===== config.mk =====
export PLATFORM = asap7
export DESIGN_NAME = decimate_comb_flat
export DESIGN_NICKNAME = d
export VERILOG_FILES = /design/src/rtl/decimate_comb_if.sv /design/src/rtl/decimate_comb.sv /design/src/flat_wrapper.sv
export SDC_FILE = /design/constraint.sdc
export NUM_CORES = 1
export LEC_CHECK = 0
export BUFFER_PORTS_ARGS = -buffer_cell BUFx2_ASAP7_75t_R
export CORE_MARGIN = 3
export CORE_UTILIZATION = 49
export CORNER = TC
export CTS_CLUSTER_SIZE = 24
export DETAILED_ROUTE_END_ITERATION = 8
export PLACE_DENSITY = 0.66
export SLEW_MARGIN = 20
export SYNTH_ARGS = -nofsm -noshare
export SYNTH_HDL_FRONTEND = slang
export SYNTH_SLANG_ARGS = --single-unit

===== constraint.sdc =====
# times in ps, capacitances in fF
create_clock -name clk -period 720 [get_ports clk]
set_input_delay 0 -clock clk [delete_from_list [all_inputs] [get_ports clk]]
set_output_delay 0 -clock clk [all_outputs]
set_load 10 [all_outputs]

===== src/rtl/decimate_comb_if.sv =====
// decimate_comb_if: strobe-qualified sample stream into and out of the CIC comb section
//   master: drives inp_samp_data/inp_samp_str, receives out_samp_data/out_samp_str
//   slave : receives inp_samp_data/inp_samp_str, drives out_samp_data/out_samp_str
interface decimate_comb_if #(
  parameter int DATA_WIDTH_INP = 16,
  parameter int DATA_WIDTH_OUT = 16
);
  logic [DATA_WIDTH_INP-1:0] inp_samp_data;
  logic                      inp_samp_str;
  logic [DATA_WIDTH_OUT-1:0] out_samp_data;
  logic                      out_samp_str;
  modport master (output inp_samp_data, inp_samp_str, input out_samp_data, out_samp_str);
  modport slave (input inp_samp_data, inp_samp_str, output out_samp_data, out_samp_str);
endinterface


===== src/rtl/decimate_comb.sv =====
// decimate_comb: keeps every R-th integrator sample and runs it through STAGES comb stages
//   clk, reset : clock, synchronous active-high reset
//   samp       : sample stream (inp_samp_* in, out_samp_* out)
//   rate       : decimation rate R, loaded on rate_str (0 treated as 1)
//   cur_rate   : active decimation rate
module decimate_comb #(
  parameter int DATA_WIDTH_INP = 16,
  parameter int DATA_WIDTH_OUT = 16,
  parameter int STAGES         = 3,
  parameter int DIFF_DELAY     = 1,
  parameter int RATE_WIDTH     = 8,
  parameter int RATE_DEFAULT   = 4,
  parameter int USE_DSP        = 1
) (
  input  logic                  clk,
  input  logic                  reset,
  decimate_comb_if.slave        samp,
  input  logic [RATE_WIDTH-1:0] rate,
  input  logic                  rate_str,
  output logic [RATE_WIDTH-1:0] cur_rate
);
  localparam int W = DATA_WIDTH_INP;
  logic [RATE_WIDTH-1:0] cnt, eff_rate, new_rate, base, cnt_nxt;
  logic                  keep, dec_str;
  logic [W-1:0]          dec_data;
  logic [W-1:0]          x [STAGES+1];
  logic                  s [STAGES+1];
  // A rate load restarts the frame, so a coincident sample is counted against the new rate.
  always_comb begin
    eff_rate = rate == '0 ? RATE_WIDTH'(1) : rate;
    new_rate = rate_str ? eff_rate : cur_rate;
    base     = rate_str ? '0 : cnt;
    keep     = samp.inp_samp_str && base == new_rate - RATE_WIDTH'(1);
    cnt_nxt  = !samp.inp_samp_str ? base : keep ? '0 : base + RATE_WIDTH'(1);
  end
  always_ff @(posedge clk)
    if (reset) begin
      cur_rate <= RATE_WIDTH'(RATE_DEFAULT);
      cnt      <= '0;
      dec_str  <= 1'b0;
      dec_data <= '0;
    end else begin
      cur_rate <= new_rate;
      cnt      <= cnt_nxt;
      dec_str  <= keep;
      if (keep) dec_data <= samp.inp_samp_data;
    end
  assign x[0] = dec_data;
  assign s[0] = dec_str;
  for (genvar k = 1; k <= STAGES; k++) begin : g_comb
    logic [W-1:0] dl [DIFF_DELAY];
    logic [W-1:0] y, diff;
    logic         ys;
    // Modular subtraction: integrator wrap-around cancels here, so no saturation.
    if (USE_DSP != 0) begin : g_dsp
      (* use_dsp = "yes" *) logic [W-1:0] d;
      assign d    = x[k-1] - dl[DIFF_DELAY-1];
      assign diff = d;
    end else begin : g_lut
      assign diff = x[k-1] - dl[DIFF_DELAY-1];
    end
    always_ff @(posedge clk)
      if (reset) begin
        y  <= '0;
        ys <= 1'b0;
        for (int i = 0; i < DIFF_DELAY; i++) dl[i] <= '0;
      end else begin
        ys <= s[k-1];
        if (s[k-1]) begin
          y     <= diff;
          dl[0] <= x[k-1];
          for (int i = 1; i < DIFF_DELAY; i++) dl[i] <= dl[i-1];
        end
      end
    assign x[k] = y;
    assign s[k] = ys;
  end
  assign samp.out_samp_data = x[STAGES][W-1 -: DATA_WIDTH_OUT];
  assign samp.out_samp_str  = s[STAGES];
endmodule

===== src/flat_wrapper.sv =====
// flat-port wrapper written by rule: the top's interface ports become plain ports
module decimate_comb_flat 
#(
  parameter int DATA_WIDTH_INP = 16,
  parameter int DATA_WIDTH_OUT = 16,
  parameter int STAGES         = 3,
  parameter int DIFF_DELAY     = 1,
  parameter int RATE_WIDTH     = 8,
  parameter int RATE_DEFAULT   = 4,
  parameter int USE_DSP        = 1
)
  (clk, reset, rate, rate_str, cur_rate, samp_inp_samp_data, samp_inp_samp_str, samp_out_samp_data, samp_out_samp_str);
  decimate_comb_if #(.DATA_WIDTH_INP(DATA_WIDTH_INP), .DATA_WIDTH_OUT(DATA_WIDTH_OUT)) samp_i ();
  input  logic clk;
  input  logic reset;
  input  logic [RATE_WIDTH-1:0] rate;
  input  logic rate_str;
  output logic [RATE_WIDTH-1:0] cur_rate;
  input wire logic [$bits(samp_i.inp_samp_data)-1:0] samp_inp_samp_data;
  input wire logic [$bits(samp_i.inp_samp_str)-1:0] samp_inp_samp_str;
  output wire logic [$bits(samp_i.out_samp_data)-1:0] samp_out_samp_data;
  output wire logic [$bits(samp_i.out_samp_str)-1:0] samp_out_samp_str;
  assign samp_i.inp_samp_data = samp_inp_samp_data;
  assign samp_i.inp_samp_str = samp_inp_samp_str;
  assign samp_out_samp_data = samp_i.out_samp_data;
  assign samp_out_samp_str = samp_i.out_samp_str;
  decimate_comb #(.DATA_WIDTH_INP(DATA_WIDTH_INP), .DATA_WIDTH_OUT(DATA_WIDTH_OUT), .STAGES(STAGES), .DIFF_DELAY(DIFF_DELAY), .RATE_WIDTH(RATE_WIDTH), .RATE_DEFAULT(RATE_DEFAULT), .USE_DSP(USE_DSP)) u_core (.clk(clk), .reset(reset), .samp(samp_i), .rate(rate), .rate_str(rate_str), .cur_rate(cur_rate));
endmodule

==> flow_metrics.py, run 1 <==
metrics = {
    "die": {
        "rows": 55,
        "initial_core_util": 0.505,
        "die_x_um": 21.2,
        "dieArea_sq_um": 451,
        "core-area_sq_um": 225,
        "die_h_um": 21.2,
        "pin_count": 53,
    },
    "setup_path": {
        "endpoint": "u_core.dec_data[12]",
        "worstSetupPathType": "reg2reg",
        "startpoint_type": "register",
        "crit_path_start": "u_core.cur_rate[1]",
        "crit_required_ps": 792,
        "reg2reg_to": "u_core.dec_data[12]",
        "endpoint_kind": "register",
        "path_max_fanout": 19,
        "arrival_ps": 482,
        "reg2reg_slack_ps": 310,
        "worstRegToRegCells": 8,
        "worst_r2r_startpoint": "u_core.cur_rate[1]",
    },
    "layout": {
        "multi_input_area_sq_um": 67.4,
        "seq_area_sq_um": 38.5,
        "layout-drive-gt1-share": 0.491,
        "final_common_cell": "BUFx2",
        "fillers": 1191,
        "nets": 1058,
        "n_antenna_cell": 0,
        "area_delta_synth_final_pct": 15.7,
        "final_cell_mix": "165 x BUFx2, 131 x DFFHQNx1, 111 x INVx1",
    },
    "route": {
        "dr_wl_m3_um": 1020,
        "drcViolationCount": 0,
        "wl_m2_um": 819,
        "drtIter0Drc": 197,
        "routed-via-count": 7773,
        "wirelength_um": 2050,
        "wl_per_cell_um": 1.78,
        "dr.pass1.iters": 4,
        "drtAntennaViolNets": 0,
        "wl_m4_um": 165,
        "routed_via_density": 6.76,
    },
    "global_route": {
        "grt_max_degree": 48,
        "grt_pass1_wl_um": 3360,
        "overflow": 0,
        "grt_pass1_vias": 7286,
        "grtUsageTotal": 0.0548,
    },
    "clock_tree": {
        "clock_path_buffers": 2,
        "clkTransAtPathRegs_ps": 17,
        "cts_root_buffer": "BUFx4",
        "htreeDepth": 4,
        "cts_setup_buffers": 0,
        "clk_latency_ps": 86,
        "cts_inserted_buffers": 17,
        "cts.sinks": 132,
        "tritoncts": "done",
        "ctsResizeCount": 0,
    },
    "timing": {
        "finClkSkew_ps": 6.28,
        "fmax_mhz": 2440,
        "finalSetupViolCount": 0,
        "period_needed_ps": 410,
        "worst_pin_slew_ps": 202,
        "finalHoldViolCount": 0,
        "max_slew_margin": 0.367,
        "rsz0062_at_grt": "false",
        "tns_ps": 0,
        "finalCritPeriodShare": 0.569,
        "maxSlewViolCount": 0,
    },
    "worst_hold_path": {
        "hold_path_class": "in2reg",
        "min_from": "rate_str",
    },
    "power_and_ir_drop": {
        "vdd_drop_max_mv": 1.65,
        "powerDensity_nw_per_um2": 3940,
        "power_uw": 519,
        "p_leak_uw": 0.140,
    },
    "logic_synthesis": {
        "syn_nets": 912,
        "ys_ff_latch": 132,
        "yosysUniqueCellTypes": 39,
        "yosys_warnings": 1,
        "syn_inst": 881,
        "synth.avg_cell_area_sq_um": 0.129,
        "ys_seq_area_frac": 0.338,
        "syn_area_sq_um": 114,
    },
    "status": {
        "status": "finished clean",
    },
    "placement": {
        "gp_congestion": 0.522,
        "io_buffers": 52,
        "hpwl_um": 1490,
    },
    "job": {
        "maxCapViolations": 0,
    },
}
## per-stage QoR
step	setup slack, ps	hold slack (ps)	area, sq um	std cells	util
floorplan	333	12.3	114	881	-
global placement	305	35.7	118	1007	0.524
detailed placement	302	35.3	118	1007	0.524
CTS	310	7.34	132	1150	0.585
global route	297	8.95	132	1150	0.585
finish	310	9.96	132	1150	0.585
## synth_stat cells
library cell	number	area share
AND2x2	55	0.042
AND3x1	13	0.010
AND3x2	2	0.0018
AND4x1	2	0.0018
AND5x1	2	0.0020
AND5x2	1	0.0026
AO21x1	44	0.034
AO221x1	12	0.015
AO22x1	22	0.025
AO32x1	10	0.010
AOI211x1	4	0.0061
AOI21x1	9	0.0092
AOI221x1	2	0.0036
AOI22x1	1	0.0013
BUFx2	32	0.020
BUFx3	4	0.0031
BUFx4f	1	0.0010
BUFx6f	2	0.0026
DFFHQNx1	132	0.34
FAx1	3	0.0054
INVx1	112	0.043
MAJx2	21	0.024
NAND2x1	94	0.072
NAND3x1	1	0.0014
NOR2x1	21	0.016
NOR2x2	1	0.0013
NOR3x1	3	0.0042
OA211x2	90	0.092
OA21x2	24	0.022
OA222x2	1	0.0015
OA31x2	2	0.0038
OAI21x1	9	0.0092
OAI22x1	10	0.013
OR2x2	31	0.024
OR3x1	20	0.015
OR4x1	4	0.0036
OR5x1	1	0.0010
XNOR2x2	60	0.084
XOR2x2	23	0.032
## where the power goes
group	switching [uW]	total, uW	internal [uW]
sequential	2.53	224	221
combinational	28.5	61.9	33.3
clock	99.7	233	134
total	131	519	388
## critical path, stage by stage, from the launching register on
cell      delay, ps
DFFHQNx1         61
OA21x2           31
OA211x2          43
AND4x1           24
OA211x2          37
OA211x2          56
NAND2x1          70
OA211x2          45
BUFx2            18
## how the worst min path moves through the flow
stage	cells after the start	endpoint
CTS	4	u_core.cnt[3]
floorplan	2	u_core.cnt[0]
global route	4	u_core.cnt[3]
detailed placement	3	u_core.cnt[0]
finish	4	u_core.cnt[3]
global placement	2	u_core.dec_data[12]
## metal layers
metal  track usage  part of all wire  vias up
M4          0.0226             0.080       48
M2           0.114              0.40     4175
M3           0.114              0.50      257
M1               -                 -     3293
M6               0                 0        0
M7               0                 0        -
M5          0.0151             0.024        0
## area by class of cell
cell class                      count  area share
Sequential cell                   132       0.292
Clock inverter                     10     0.00951
Clock buffer                       22      0.0331
Timing Repair Buffer              166      0.0921
Tap cell                          110      0.0243
Inverter                          112      0.0373
Multi-Input combinational cell    598       0.512
## flip-flops by register name, summed over array words and instances, names as in the netlist
name                       cells
u_core.cnt                     8
u_core.g_comb.y               32
u_core.g_comb.dl              48
u_core.dec_data               16
u_core.g_comb.ys               2
u_core.dec_str                 1
u_core.samp.out_samp_data     16
u_core.samp.out_samp_str       1
u_core.cur_rate                8
## repair_timing
item	4_1_cts	5_1_grt
hold endpoints to repair	36	0
hold buffers	111	0
endpoints found under the setup margin	0	0
## cells by family after synthesis
| kind of cell | Yosys count | synth area share |
|---|---|---|
| simple gates | 251 | 0.199 |
| buf+inv | 151 | 0.0701 |
| compound gates | 240 | 0.246 |
| flops | 132 | 0.338 |
| fa+ha+maj | 24 | 0.0296 |
| xor+xnor | 83 | 0.117 |
Power figures use the tool's default switching activity.
==> run 2, diff against run 1 <==
Clock period 720 ps to 420 ps, I/O delays scaled along.
==> flow_metrics.py, run 2 (synthesis results as in run 1) <==
metrics = {
    "layout": {
        "n_antenna_cell": 0,
        "area_delta_synth_final_pct": 16.9,
        "final_cell_mix": "164 x BUFx2, 131 x DFFHQNx1, 111 x INVx1",
        "reg_top3": "u_core.g_comb.dl x48, u_core.g_comb.y x32",
        "layout-drive-gt1-share": 0.495,
        "final_common_cell": "BUFx2",
        "largest_reg_flops": 48,
        "nets": 1066,
        "top_register": "u_core.g_comb.dl",
    },
    "timing": {
        "maxSlewViolCount": 0,
        "rsz0062_at_grt": "false",
        "fmax_mhz": 2520,
        "tns_ps": 0,
        "finClkSkew_ps": 6.45,
        "finalHoldViolCount": 0,
        "period_needed_ps": 397,
        "finalSetupViolCount": 0,
        "max_slew_margin": 0.583,
        "finalCritPeriodShare": 0.945,
        "worst_pin_slew_ps": 134,
    },
    "route": {
        "routed-via-count": 7898,
        "drtAntennaViolNets": 0,
        "dr_wl_m3_um": 1060,
        "wl_per_cell_um": 1.82,
        "dr.pass1.iters": 4,
        "drtIter0Drc": 187,
        "wirelength_um": 2100,
        "wl_m4_um": 160,
        "routed_via_density": 6.82,
        "wl_m2_um": 833,
        "drcViolationCount": 0,
    },
    "die": {
        "core-area_sq_um": 225,
        "dieArea_sq_um": 451,
        "initial_core_util": 0.505,
        "pin_count": 53,
        "die_x_um": 21.2,
        "die_h_um": 21.2,
        "rows": 55,
    },
    "setup_path": {
        "startpoint_type": "register",
        "endpoint_kind": "register",
        "crit_required_ps": 496,
        "slowest_stage": "DFFHQNx1",
        "arrival_ps": 473,
        "critical_path.max_stage_delay_ps": 62,
        "worstSetupPathType": "reg2reg",
        "path_max_fanout": 5,
        "path_cells": "INVx1, AND2x2, FAx1, MAJx2, OA211x2, AOI211x1, MAJx2, AO21x1, AOI221x1, OA21x2, OR3x1",
        "cpMostUsedCell": "MAJx2",
    },
    "placement": {
        "io_buffers": 52,
        "gp_congestion": 0.521,
        "hpwl_um": 1530,
    },
    "clock_tree": {
        "cts_inserted_buffers": 17,
        "cts_setup_buffers": 0,
        "cts_root_buffer": "BUFx4",
        "clk_latency_ps": 85,
        "tritoncts": "done",
        "hold_buffers": 110,
        "cts.sinks": 132,
        "clkTransAtPathRegs_ps": 17,
        "clock_path_buffers": 2,
        "htreeDepth": 4,
        "ctsResizeCount": 0,
    },
    "global_route": {
        "overflow": 0,
        "grt_max_degree": 43,
        "grt_pass1_wl_um": 3460,
        "grt_pass1_vias": 7416,
        "grtUsageTotal": 0.0568,
    },
    "power_and_ir_drop": {
        "vdd_drop_max_mv": 3.15,
        "power_uw": 941,
        "powerDensity_nw_per_um2": 7070,
        "p_leak_uw": 0.143,
    },
    "worst_hold_path": {
        "hold_path_class": "in2reg",
    },
    "job": {
        "maxCapViolations": 0,
    },
    "status": {
        "status": "finished clean",
    },
}
-- run 2: layer usage --
metal / up-vias / share of wire / track usage
M1: 3310 / - / -
M2: 4296 / 0.40 / 0.118
M3: 246 / 0.50 / 0.118
M4: 46 / 0.076 / 0.0239
M5: 0 / 0.025 / 0.0154
M6: 0 / 0 / 0
M7: - / 0 / 0
-- run 2: metrics by stage --
step | hold WS, ps | worst slack [ps] | cell area, sq um | utilization | instances
floorplan | 12.3 | 32.7 | 114 | - | 881
global placement | 35.1 | 32.0 | 119 | 0.528 | 1016
detailed placement | 35.6 | 27.6 | 119 | 0.528 | 1016
CTS | 3.32 | 21.5 | 133 | 0.591 | 1158
global route | 8.31 | 7.94 | 133 | 0.591 | 1158
finish | 11.4 | 23.0 | 133 | 0.591 | 1158
-- run 2: final timing paths --
path                                 from                      endpoint  slack, ps  cells past startpoint
min reg2reg  u_core.samp.out_samp_data[3]  u_core.samp.out_samp_data[3]         54                      1
min                              rate_str                 u_core.cnt[0]         11                      6
max reg2reg     u_core.g_comb[1].dl[0][0]        u_core.g_comb[1].y[14]         23                     11
max             u_core.g_comb[1].dl[0][0]        u_core.g_comb[1].y[14]         23                     11
-- run 2: area by class of cell --
| class | count | area [sq um] |
|---|---|---|
| Sequential cell | 132 | 38.5 |
| Tap cell | 110 | 3.21 |
| Clock buffer | 23 | 5.26 |
| Multi-Input combinational cell | 598 | 67.4 |
| Clock inverter | 9 | 0.933 |
| Timing Repair Buffer | 174 | 12.9 |
| Inverter | 112 | 4.91 |
| Fill cell | 1159 | 92.2 |
-- run 2: power by group --
part	internal, uW	leakage, uW	total (uW)	switching [uW]
combinational	58.2	0.105	108	50.0
clock	279	0.00921	450	171
sequential	379	0.0290	383	4.11
total	716	0.143	941	225
-- run 2: critical path: cells and delay by family, from the launching register on --
kind | cells | cell delay, ps
flops | 1 | 62
fa+ha+maj | 3 | 95
simple gates | 2 | 49
compound gates | 5 | 166
buf+inv | 1 | 16
==> run 3, diff against run 2 <==
Settings changed: REMOVE_ABC_BUFFERS set to 1.
==> flow_metrics.py, run 3 (synthesis results as in run 1) <==
metrics = {
    "global_route": {
        "overflow": 0,
        "grtUsageTotal": 0.0520,
        "grt_pass1_vias": 7142,
        "grt_pass1_wl_um": 3210,
        "grt_max_degree": 44,
    },
    "timing": {
        "period_needed_ps": 397,
        "finalSetupViolCount": 0,
        "finalHoldViolCount": 0,
        "fmax_mhz": 2520,
        "rsz0062_at_grt": "false",
        "finClkSkew_ps": 5.55,
        "finalCritPeriodShare": 0.944,
        "max_slew_margin": 0.571,
        "tns_ps": 0,
        "worst_pin_slew_ps": 137,
        "maxSlewViolCount": 0,
    },
    "die": {
        "initial_core_util": 0.505,
        "core-area_sq_um": 225,
        "rows": 55,
        "dieArea_sq_um": 451,
        "die_x_um": 21.2,
        "pin_count": 53,
        "die_h_um": 21.2,
    },
    "setup_path": {
        "worstSetupPathType": "reg2reg",
        "endpoint_kind": "register",
        "path_max_fanout": 5,
        "path_cells": "INVx1, AND2x2, FAx1, MAJx2, OA211x2, AOI211x1, MAJx2, AO21x1, AOI221x1, OA21x2, OR3x1",
        "arrival_ps": 473,
        "startpoint_type": "register",
        "critical_path.max_stage_delay_ps": 62,
        "cp_num_buf_inv": 1,
        "worst_r2r_startpoint": "u_core.g_comb[1].dl[0][0]",
        "critPathTopFamily": "compound AO/OA/AOI/OAI gates",
        "crit_required_ps": 496,
        "cpMostUsedCell": "MAJx2",
        "crit_path_start": "u_core.g_comb[1].dl[0][0]",
        "slowest_stage": "DFFHQNx1",
    },
    "clock_tree": {
        "cts_setup_buffers": 0,
        "cts_inserted_buffers": 17,
        "hold_buffers": 106,
        "cts.sinks": 132,
        "htreeDepth": 4,
        "tritoncts": "done",
        "clkTransAtPathRegs_ps": 17,
        "clk_latency_ps": 84,
        "ctsResizeCount": 0,
        "cts_root_buffer": "BUFx4",
        "clock_path_buffers": 2,
    },
    "power_and_ir_drop": {
        "combPwrFrac": 0.107,
        "vdd_drop_max_mv": 3.62,
        "p_leak_uw": 0.144,
        "switchingPower_uw": 212,
        "p_clk_frac": 0.508,
        "powerDensity_nw_per_um2": 7450,
        "power.internal_uw": 783,
        "power_frac_seq": 0.386,
        "switching_share": 0.213,
    },
    "route": {
        "routed_via_density": 6.63,
        "drtIter0Drc": 159,
        "routed-via-count": 7638,
        "drcViolationCount": 0,
        "wirelength_um": 1930,
        "drtAntennaViolNets": 0,
        "dr.pass1.iters": 4,
        "wl_per_cell_um": 1.67,
    },
    "layout": {
        "finalNonFillerCells": 1152,
        "top_register": "u_core.g_comb.dl",
        "area_delta_synth_final_pct": 17.3,
        "final_cell_mix": "160 x BUFx2, 131 x DFFHQNx1, 111 x INVx1",
        "largest_reg_flops": 48,
        "reg_top3": "u_core.g_comb.dl x48, u_core.g_comb.y x32",
        "nets": 1060,
        "final_common_cell": "BUFx2",
        "fillers": 1179,
        "seq_area_sq_um": 38.5,
        "n_antenna_cell": 0,
        "layout-drive-gt1-share": 0.492,
        "multi_input_area_sq_um": 67.4,
    },
    "placement": {
        "gp_congestion": 0.526,
        "dpl.cell_count": 1014,
        "io_buffers": 52,
        "hpwl_um": 1400,
    },
    "worst_hold_path": {
        "min_from": "reset",
        "hold_path_class": "in2reg",
    },
    "status": {
        "status": "finished clean",
    },
    "job": {
        "maxCapViolations": 0,
    },
}
==> run 3: final cells by class <==
cell class | count | area share
flip-flops and latches | 132 | 0.288
well taps | 110 | 0.0240
repair buffers | 168 | 0.0932
clock inverters | 3 | 0.00229
inverters | 112 | 0.0368
multi-input cells | 598 | 0.505
clock buffers | 29 | 0.0508
==> run 3: power groups by stage <==
| stage | Clock (uW) | Combinational, uW | Sequential, uW |
|---|---|---|---|
| after floorplan | 0 | 74.0 | 396 |
| after CTS | 510 | 106 | 384 |
| after detailed placement | 0 | 91.3 | 396 |
| final | 505 | 106 | 384 |
| after global routing | 524 | 111 | 383 |
| after global placement | 0 | 91.1 | 396 |
==> run 3: per-layer routing <==
metal,global-route usage,routed length (um),vias up
M3,0.0969,879,203
M7,0,0,-
M4,0.0248,168,39
M6,0,0,0
M5,0.0154,51,0
M2,0.117,829,4099
M1,-,-,3297
==> run 3: metrics by stage <==
step	instance area, sq um	setup slack, ps	power, uW	util	hold slack [ps]
6_report	134	23.4	995	0.593	3.34
5_1_grt	134	7.07	1020	0.593	1.89
4_1_cts	134	22.2	1000	0.593	1.03
3_5_place_dp	119	28.7	487	0.527	35.9
3_3_place_gp	119	29.3	487	0.527	35.7
2_1_floorplan	111	31.4	470	-	-2.84
==> run 3: path summary, 6_finish.rpt <==
path,to,slack [ps],depth (start not counted)
worst min register to register,u_core.samp.out_samp_data[3],52,1
worst min-delay path,u_core.g_comb[2].y[12],3,5
worst max register to register,u_core.g_comb[1].y[14],23,11
worst max-delay path,u_core.g_comb[1].y[14],23,11
==> run 3: worst min-delay path, stage by stage <==
cell and delay (ps):
BUFx2 13, BUFx2 18, BUFx2 17, BUFx3 30, NOR2x1 19
